==> src/rtl/pipeline_pkg.sv <==
// Shared pipeline types: the decode control bundle and helpers used by the ID/EX stage.
package pipeline_pkg;

    localparam int CTRL_W  = 9;
    localparam int ALUOP_W = 4;
    localparam logic [4:0] REG_ZERO = 5'd0;

    typedef struct packed {
        logic reg_write;
        logic mem_read;
        logic mem_write;
        logic mem_to_reg;
        logic alu_src;
        logic reg_dst;
        logic branch;
        logic jump;
        logic link;
    } ctrl_t;

    localparam ctrl_t BUBBLE_CTRL = '0;

    // rt is a real source unless the immediate replaces it; stores still read rt as data.
    function automatic logic uses_rt(input logic alu_src, input logic mem_write);
        return !alu_src || mem_write;
    endfunction

endpackage

==> src/rtl/id_ex_stage_if.sv <==
// ID/EX bundle: decode-side operands and controls in, WB bypass, flush, stall and EX-side register out.
interface id_ex_stage_if #(
    parameter int DATA_W  = 32,
    parameter int ADDR_W  = 5,
    parameter int ALUOP_W = 4
);
    import pipeline_pkg::*;

    logic               id_valid;
    logic [DATA_W-1:0]  id_pc_plus4;
    logic [ADDR_W-1:0]  id_rs;
    logic [ADDR_W-1:0]  id_rt;
    logic [ADDR_W-1:0]  id_rd;
    logic [DATA_W-1:0]  id_data_a;
    logic [DATA_W-1:0]  id_data_b;
    logic [DATA_W-1:0]  id_imm;
    ctrl_t              id_ctrl;
    logic [ALUOP_W-1:0] id_alu_op;
    logic               wb_reg_write;
    logic [ADDR_W-1:0]  wb_addr;
    logic [DATA_W-1:0]  wb_data;
    logic               flush;
    logic               stall;
    logic               ex_valid;
    logic [DATA_W-1:0]  ex_pc_plus4;
    logic [DATA_W-1:0]  ex_data_a;
    logic [DATA_W-1:0]  ex_data_b;
    logic [DATA_W-1:0]  ex_imm;
    logic [ADDR_W-1:0]  ex_rs;
    logic [ADDR_W-1:0]  ex_rt;
    logic [ADDR_W-1:0]  ex_rd;
    ctrl_t              ex_ctrl;
    logic [ALUOP_W-1:0] ex_alu_op;

    modport master (
        output id_valid, id_pc_plus4, id_rs, id_rt, id_rd, id_data_a, id_data_b, id_imm,
               id_ctrl, id_alu_op, wb_reg_write, wb_addr, wb_data, flush,
        input  stall, ex_valid, ex_pc_plus4, ex_data_a, ex_data_b, ex_imm,
               ex_rs, ex_rt, ex_rd, ex_ctrl, ex_alu_op
    );

    modport slave (
        input  id_valid, id_pc_plus4, id_rs, id_rt, id_rd, id_data_a, id_data_b, id_imm,
               id_ctrl, id_alu_op, wb_reg_write, wb_addr, wb_data, flush,
        output stall, ex_valid, ex_pc_plus4, ex_data_a, ex_data_b, ex_imm,
               ex_rs, ex_rt, ex_rd, ex_ctrl, ex_alu_op
    );

endinterface

==> src/rtl/id_ex_stage_hazard_detect.sv <==
// Load-use hazard detection: a load in EX whose destination feeds the instruction in ID.
module hazard_detect
    import pipeline_pkg::*;
#(
    parameter int ADDR_W = 5
) (
    input  logic              ex_valid,
    input  logic              ex_mem_read,
    input  logic [ADDR_W-1:0] ex_rt,
    input  logic              id_valid,
    input  logic [ADDR_W-1:0] id_rs,
    input  logic [ADDR_W-1:0] id_rt,
    input  logic              id_alu_src,
    input  logic              id_mem_write,
    input  logic              flush,
    output logic              hz,
    output logic              stall
);

    assign hz = ex_valid && ex_mem_read && (ex_rt != REG_ZERO) && id_valid &&
                ((ex_rt == id_rs) ||
                 ((ex_rt == id_rt) && uses_rt(id_alu_src, id_mem_write)));

    // A killed instruction in ID cannot consume the load, so flush cancels the stall.
    assign stall = hz && !flush;

endmodule

==> src/rtl/id_ex_stage.sv <==
// ID/EX pipeline register with WB-to-ID bypass, load-use bubble insertion and flush.
module id_ex_stage
    import pipeline_pkg::*;
#(
    parameter int DATA_W = 32,
    parameter int ADDR_W = 5
) (
    input  logic          clk,
    input  logic          rst_n,
    id_ex_stage_if.slave  bus
);

    logic              hz;
    logic              stall;
    logic [ADDR_W-1:0] src_addr [2];
    logic [DATA_W-1:0] src_data [2];
    logic [DATA_W-1:0] op       [2];

    assign src_addr[0] = bus.id_rs;
    assign src_addr[1] = bus.id_rt;
    assign src_data[0] = bus.id_data_a;
    assign src_data[1] = bus.id_data_b;

    // The register file does not forward, so a same-cycle WB write must be picked up here.
    genvar gi;
    generate
        for (gi = 0; gi < 2; gi++) begin : g_bypass
            assign op[gi] = (bus.wb_reg_write && (bus.wb_addr == src_addr[gi]) &&
                             (src_addr[gi] != REG_ZERO)) ? bus.wb_data : src_data[gi];
        end
    endgenerate

    hazard_detect #(.ADDR_W(ADDR_W)) u_hazard_detect (
        .ex_valid     (bus.ex_valid),
        .ex_mem_read  (bus.ex_ctrl.mem_read),
        .ex_rt        (bus.ex_rt),
        .id_valid     (bus.id_valid),
        .id_rs        (bus.id_rs),
        .id_rt        (bus.id_rt),
        .id_alu_src   (bus.id_ctrl.alu_src),
        .id_mem_write (bus.id_ctrl.mem_write),
        .flush        (bus.flush),
        .hz           (hz),
        .stall        (stall)
    );

    assign bus.stall = stall;

    logic              ex_valid_next;
    logic [DATA_W-1:0] ex_pc_plus4_next;
    logic [DATA_W-1:0] ex_data_a_next;
    logic [DATA_W-1:0] ex_data_b_next;
    logic [DATA_W-1:0] ex_imm_next;
    logic [ADDR_W-1:0] ex_rs_next;
    logic [ADDR_W-1:0] ex_rt_next;
    logic [ADDR_W-1:0] ex_rd_next;
    ctrl_t             ex_ctrl_next;
    logic [ALUOP_W-1:0] ex_alu_op_next;

    // Flush, hazard and an empty decode slot all produce the same all-zero bubble.
    always_comb begin
        ex_valid_next    = 1'b0;
        ex_pc_plus4_next = '0;
        ex_data_a_next   = '0;
        ex_data_b_next   = '0;
        ex_imm_next      = '0;
        ex_rs_next       = '0;
        ex_rt_next       = '0;
        ex_rd_next       = '0;
        ex_ctrl_next     = BUBBLE_CTRL;
        ex_alu_op_next   = '0;
        if (!bus.flush && !hz && bus.id_valid) begin
            ex_valid_next    = 1'b1;
            ex_pc_plus4_next = bus.id_pc_plus4;
            ex_data_a_next   = op[0];
            ex_data_b_next   = op[1];
            ex_imm_next      = bus.id_imm;
            ex_rs_next       = bus.id_rs;
            ex_rt_next       = bus.id_rt;
            ex_rd_next       = bus.id_rd;
            ex_ctrl_next     = bus.id_ctrl;
            ex_alu_op_next   = bus.id_alu_op;
        end
    end

    always_ff @(posedge clk or negedge rst_n) begin
        if (!rst_n) begin
            bus.ex_valid    <= 1'b0;
            bus.ex_pc_plus4 <= '0;
            bus.ex_data_a   <= '0;
            bus.ex_data_b   <= '0;
            bus.ex_imm      <= '0;
            bus.ex_rs       <= '0;
            bus.ex_rt       <= '0;
            bus.ex_rd       <= '0;
            bus.ex_ctrl     <= BUBBLE_CTRL;
            bus.ex_alu_op   <= '0;
        end else begin
            bus.ex_valid    <= ex_valid_next;
            bus.ex_pc_plus4 <= ex_pc_plus4_next;
            bus.ex_data_a   <= ex_data_a_next;
            bus.ex_data_b   <= ex_data_b_next;
            bus.ex_imm      <= ex_imm_next;
            bus.ex_rs       <= ex_rs_next;
            bus.ex_rt       <= ex_rt_next;
            bus.ex_rd       <= ex_rd_next;
            bus.ex_ctrl     <= ex_ctrl_next;
            bus.ex_alu_op   <= ex_alu_op_next;
        end
    end

endmodule
==> src/flat_wrapper.sv <==
// flat-port wrapper written by rule: the top's interface ports become plain ports
module id_ex_stage_flat import pipeline_pkg::*;
#(
    parameter int DATA_W = 32,
    parameter int ADDR_W = 5
)
  (clk, rst_n, bus_id_valid, bus_id_pc_plus4, bus_id_rs, bus_id_rt, bus_id_rd, bus_id_data_a, bus_id_data_b, bus_id_imm, bus_id_ctrl, bus_id_alu_op, bus_wb_reg_write, bus_wb_addr, bus_wb_data, bus_flush, bus_stall, bus_ex_valid, bus_ex_pc_plus4, bus_ex_data_a, bus_ex_data_b, bus_ex_imm, bus_ex_rs, bus_ex_rt, bus_ex_rd, bus_ex_ctrl, bus_ex_alu_op);
  id_ex_stage_if #(.DATA_W(DATA_W), .ADDR_W(ADDR_W)) bus_i ();
  input  logic clk;
  input  logic rst_n;
  input wire logic [$bits(bus_i.id_valid)-1:0] bus_id_valid;
  input wire logic [$bits(bus_i.id_pc_plus4)-1:0] bus_id_pc_plus4;
  input wire logic [$bits(bus_i.id_rs)-1:0] bus_id_rs;
  input wire logic [$bits(bus_i.id_rt)-1:0] bus_id_rt;
  input wire logic [$bits(bus_i.id_rd)-1:0] bus_id_rd;
  input wire logic [$bits(bus_i.id_data_a)-1:0] bus_id_data_a;
  input wire logic [$bits(bus_i.id_data_b)-1:0] bus_id_data_b;
  input wire logic [$bits(bus_i.id_imm)-1:0] bus_id_imm;
  input wire logic [$bits(bus_i.id_ctrl)-1:0] bus_id_ctrl;
  input wire logic [$bits(bus_i.id_alu_op)-1:0] bus_id_alu_op;
  input wire logic [$bits(bus_i.wb_reg_write)-1:0] bus_wb_reg_write;
  input wire logic [$bits(bus_i.wb_addr)-1:0] bus_wb_addr;
  input wire logic [$bits(bus_i.wb_data)-1:0] bus_wb_data;
  input wire logic [$bits(bus_i.flush)-1:0] bus_flush;
  output wire logic [$bits(bus_i.stall)-1:0] bus_stall;
  output wire logic [$bits(bus_i.ex_valid)-1:0] bus_ex_valid;
  output wire logic [$bits(bus_i.ex_pc_plus4)-1:0] bus_ex_pc_plus4;
  output wire logic [$bits(bus_i.ex_data_a)-1:0] bus_ex_data_a;
  output wire logic [$bits(bus_i.ex_data_b)-1:0] bus_ex_data_b;
  output wire logic [$bits(bus_i.ex_imm)-1:0] bus_ex_imm;
  output wire logic [$bits(bus_i.ex_rs)-1:0] bus_ex_rs;
  output wire logic [$bits(bus_i.ex_rt)-1:0] bus_ex_rt;
  output wire logic [$bits(bus_i.ex_rd)-1:0] bus_ex_rd;
  output wire logic [$bits(bus_i.ex_ctrl)-1:0] bus_ex_ctrl;
  output wire logic [$bits(bus_i.ex_alu_op)-1:0] bus_ex_alu_op;
  assign bus_i.id_valid = bus_id_valid;
  assign bus_i.id_pc_plus4 = bus_id_pc_plus4;
  assign bus_i.id_rs = bus_id_rs;
  assign bus_i.id_rt = bus_id_rt;
  assign bus_i.id_rd = bus_id_rd;
  assign bus_i.id_data_a = bus_id_data_a;
  assign bus_i.id_data_b = bus_id_data_b;
  assign bus_i.id_imm = bus_id_imm;
  assign bus_i.id_ctrl = bus_id_ctrl;
  assign bus_i.id_alu_op = bus_id_alu_op;
  assign bus_i.wb_reg_write = bus_wb_reg_write;
  assign bus_i.wb_addr = bus_wb_addr;
  assign bus_i.wb_data = bus_wb_data;
  assign bus_i.flush = bus_flush;
  assign bus_stall = bus_i.stall;
  assign bus_ex_valid = bus_i.ex_valid;
  assign bus_ex_pc_plus4 = bus_i.ex_pc_plus4;
  assign bus_ex_data_a = bus_i.ex_data_a;
  assign bus_ex_data_b = bus_i.ex_data_b;
  assign bus_ex_imm = bus_i.ex_imm;
  assign bus_ex_rs = bus_i.ex_rs;
  assign bus_ex_rt = bus_i.ex_rt;
  assign bus_ex_rd = bus_i.ex_rd;
  assign bus_ex_ctrl = bus_i.ex_ctrl;
  assign bus_ex_alu_op = bus_i.ex_alu_op;
  id_ex_stage #(.DATA_W(DATA_W), .ADDR_W(ADDR_W)) u_core (.clk(clk), .rst_n(rst_n), .bus(bus_i));
endmodule
==> config.mk <==
export PLATFORM = asap7
export DESIGN_NAME = id_ex_stage_flat
export DESIGN_NICKNAME = d
export VERILOG_FILES = /design/src/rtl/pipeline_pkg.sv /design/src/rtl/id_ex_stage_if.sv /design/src/rtl/id_ex_stage_hazard_detect.sv /design/src/rtl/id_ex_stage.sv /design/src/flat_wrapper.sv
export SDC_FILE = /design/constraint.sdc
export NUM_CORES = 1
export LEC_CHECK = 0
export BUFFER_PORTS_ARGS = -buffer_cell BUFx2_ASAP7_75t_R
export CORE_MARGIN = 1
export CORE_UTILIZATION = 39
export CORNER = WC
export CTS_BUF_LIST = BUFx2_ASAP7_75t_R BUFx4_ASAP7_75t_R BUFx8_ASAP7_75t_R
export CTS_CLUSTER_SIZE = 12
export DETAILED_ROUTE_END_ITERATION = 10
export PLACE_DENSITY_LB_ADDON = 0.15
export REMOVE_ABC_BUFFERS = 1
export SETUP_SLACK_MARGIN = 15.0
export SYNTH_ARGS = -nofsm -noshare
export SYNTH_HDL_FRONTEND = slang
export SYNTH_SLANG_ARGS = --single-unit
export TNS_END_PERCENT = 30
==> constraint.sdc <==
# times in ps, capacitances in fF
create_clock -name clk -period 645 [get_ports clk]
set_input_delay 32.25 -clock clk [delete_from_list [all_inputs] [get_ports clk]]
set_output_delay 32.25 -clock clk [all_outputs]
set_load 1 [all_outputs]
==> reports/results.tsv <==
metric	value	unit
status	finished, final reports clean	
period utilisation layout	84.3	%
R2R cell count	6	
max cap viols	0	
WL final	3.62	mm
GP Congestion	0.534	
setup tns final	0	ps
crit path launch	u_core.bus.ex_rt[0]$_DFF_PN0_	
First-pass DRT Iterations	4	
fraction of layout cells with a size suffix above 1	63.3	%
Cells after Synth	823	
RSZ-0062 raised after global routing	false	
reg2reg setup slack	101	ps
antenna cells	0	
fin area	180	sq um
Yosys cell types	25	
clock sink total	157	
multi-input logic area	48.2	sq um
DR top layer	M5	
vias in the first global route	10262	
fin nets	1704	
measured slew at the worst slew-check pin	248	ps
Core Region	328	sq um
Worst EP arrival	652	ps
Initial Util	39.3	%
CP Class	reg2reg	
final setup margin	101	ps
CP endpoint	u_core.bus.ex_data_b[30]$_DFF_PN0_	
Final ANT Viol Nets	0	
top post-synthesis cells by count	INVx1, DFFASRHQNx1, BUFx2, OA211x2, OA221x2	
CP Launch Type	flip-flop	
WL/cell	2.19	um
fmax	1840	MHz
Seq/Total Area, Yosys	46.2	%
M3 WL	1.70	mm
PD cells	2430	nW/um^2
placed inst area	153	sq um
die height	20.2	um
Synth area leaders	DFFASRHQNx1, OA221x2, OA211x2	
critical path endpoint category	flip-flop	
post-synth top area share	46.2	%
Slew Limit Fails	0	
die footprint	407	sq um
Syn Area/Cell	0.157	sq um
hold_buf cts	270	
area occupied by registers	59.5	sq um
M2 WL	1.33	mm
R2R Path End	u_core.bus.ex_data_b[30]$_DFF_PN0_	
clock period minus worst slack	544	ps
DRC Markers	0	
Leak Pwr	1870	nW
PortBufs	355	
H-tree lvl count	4	
Post-CTS Setup Repair Bufs	0	
Skew-Pair Late Insertion Delay	118	ps
dpl ws	164	ps
synthesized area	129	sq um
Synth async-reset ratio	100	%
DRT iter0 DRCs	252	
first-pass GRT wire length	5.43	mm
Final Total Pwr	0.439	mW
# rows	67	
ys flop type	DFFASRHQNx1	
CTS tree	built	
Worst Hold Class	in2async	
slew margin rel.	22.6	%
clock root buffer	BUFx4	
# fillers	1741	
Worst Hold Slack	5.39	ps
endpoints failing setup	0	
M4 routed WL	427	um
GRT Resource Usage Total	10.6	%
Clk pin slew, worst setup/hold paths	28	ps
worst r2r src	u_core.bus.ex_rt[0]$_DFF_PN0_	
Die X	20.2	um
I/O Pins	356	
top-count cell post-synth	INVx1	
Clock Path Buffers	2	
maximum VDD drop	1270	uV
largest net degree at the start of global routing	102	
Area Growth Syn to Fin	39.8	%
Worst EP required	753	ps
Syn. warnings	1	
endpoints failing hold	0	
worst-path fanout max	65	
vias per cell	6.50	
CTS Buf Count	17	
GRT overflow	0	
skew final	8.43	ps
post-detail-place hpwl	2.38	mm
Synth area leader	DFFASRHQNx1	
vias post-DR	10726	
Synth Register Bits	157	
[metal layers]
layer  global-route usage, %  vias up
M2                      24.0     5797
M3                      20.2      800
M1                         -     3952
M4                      4.21      177
M6                         0        0
M5                      3.72        0
M7                         0        -
[final cells by class]
class / count / area share [%]
Inverter: 161 / 3.91
Sequential cell: 157 / 33.0
Timing Repair Buffer: 683 / 28.1
Tap cell: 134 / 2.17
Clock buffer: 20 / 1.73
Tie cell: 157 / 3.81
Clock inverter: 10 / 0.574
Multi-Input combinational cell: 329 / 26.7
[per-stage QoR]
stage / instances / utilization [%]
after CTS: 1612 / 54.1
after floorplan: 804 / -
after global routing: 1651 / 54.9
final: 1651 / 54.9
after global placement: 1312 / 46.8
after detailed placement: 1312 / 46.8
[cells in the final DEF, fill, tap and decap left out, types with 2 or more instances in the layout]
| cell type | netlist | final |
|---|---|---|
| OR4x1 | 4 | 4 |
| BUFx3 | 61 | 9 |
| INVx1 | 161 | 161 |
| BUFx6f | 7 | 6 |
| AO21x2 | 0 | 2 |
| OA31x2 | 32 | 32 |
| NOR2x1 | 2 | 2 |
| BUFx2 | 107 | 667 |
| OA211x2 | 92 | 92 |
| XOR2x2 | 8 | 8 |
| AOI21x1 | 2 | 2 |
| BUFx5 | 0 | 3 |
| INVx5 | 0 | 2 |
| OA21x2 | 34 | 34 |
| AND4x1 | 32 | 32 |
| NOR3x1 | 2 | 2 |
| OR5x1 | 2 | 2 |
| AND5x1 | 2 | 2 |
| INVx3 | 0 | 5 |
| XNOR2x2 | 14 | 14 |
| AND3x1 | 32 | 32 |
| BUFx8 | 0 | 17 |
| DFFASRHQNx1 | 157 | 157 |
| OA221x2 | 64 | 64 |
| TIEHIx1 | 1 | 157 |
[worst min-delay path by stage]
stage | cells past startpoint | to | from | slack, ps
4_1_cts | 3 | u_core.bus.ex_data_a[26]$_DFF_PN0_ | bus_wb_data[26] | -19
3_5_place_dp | 1 | u_core.bus.ex_imm[27]$_DFF_PN0_ | rst_n | 77
3_3_place_gp | 1 | u_core.bus.ex_imm[27]$_DFF_PN0_ | rst_n | 76
6_report | 4 | u_core.bus.ex_imm[27]$_DFF_PN0_ | rst_n | 5
5_1_grt | 3 | u_core.bus.ex_rt[2]$_DFF_PN0_ | bus_id_rt[2] | 1
2_1_floorplan | 0 | u_core.bus.ex_alu_op[0]$_DFF_PN0_ | rst_n | 4
[critical path: stages, from the launching register on]
cell and delay (ps):
DFFASRHQNx1 107, XNOR2x2 63, OR5x1 70, OA21x2 67, BUFx6f 69, OA221x2 83, BUFx2 31
[registers in the layout, summed over array words and instances (netlist names)]
name / count
u_core.bus.ex_alu_op: 4
u_core.bus.ex_rs: 5
u_core.bus.ex_ctrl: 9
u_core.bus.ex_imm: 32
u_core.bus.ex_data_b: 32
u_core.bus.ex_valid: 1
u_core.bus.ex_rt: 5
u_core.bus.ex_pc_plus4: 32
u_core.bus.ex_rd: 5
u_core.bus.ex_data_a: 32
[power breakdown]
| group | switching [mW] | internal, mW | total, mW |
|---|---|---|---|
| sequential | 0.00293 | 0.152 | 0.156 |
| combinational | 0.0561 | 0.0618 | 0.119 |
| clock | 0.0864 | 0.0773 | 0.164 |
| total | 0.145 | 0.291 | 0.439 |
[logic make-up after synthesis]
family / share of synthesized area [%]
XOR/XNOR: 2.74
AND/OR/NAND/NOR: 5.90
buffers and inverters: 16.4
other: 0.0339
flip-flops: 46.2
AO/OA/AOI/OAI: 28.7
Note: power is estimated with default switching activity, not from simulation.
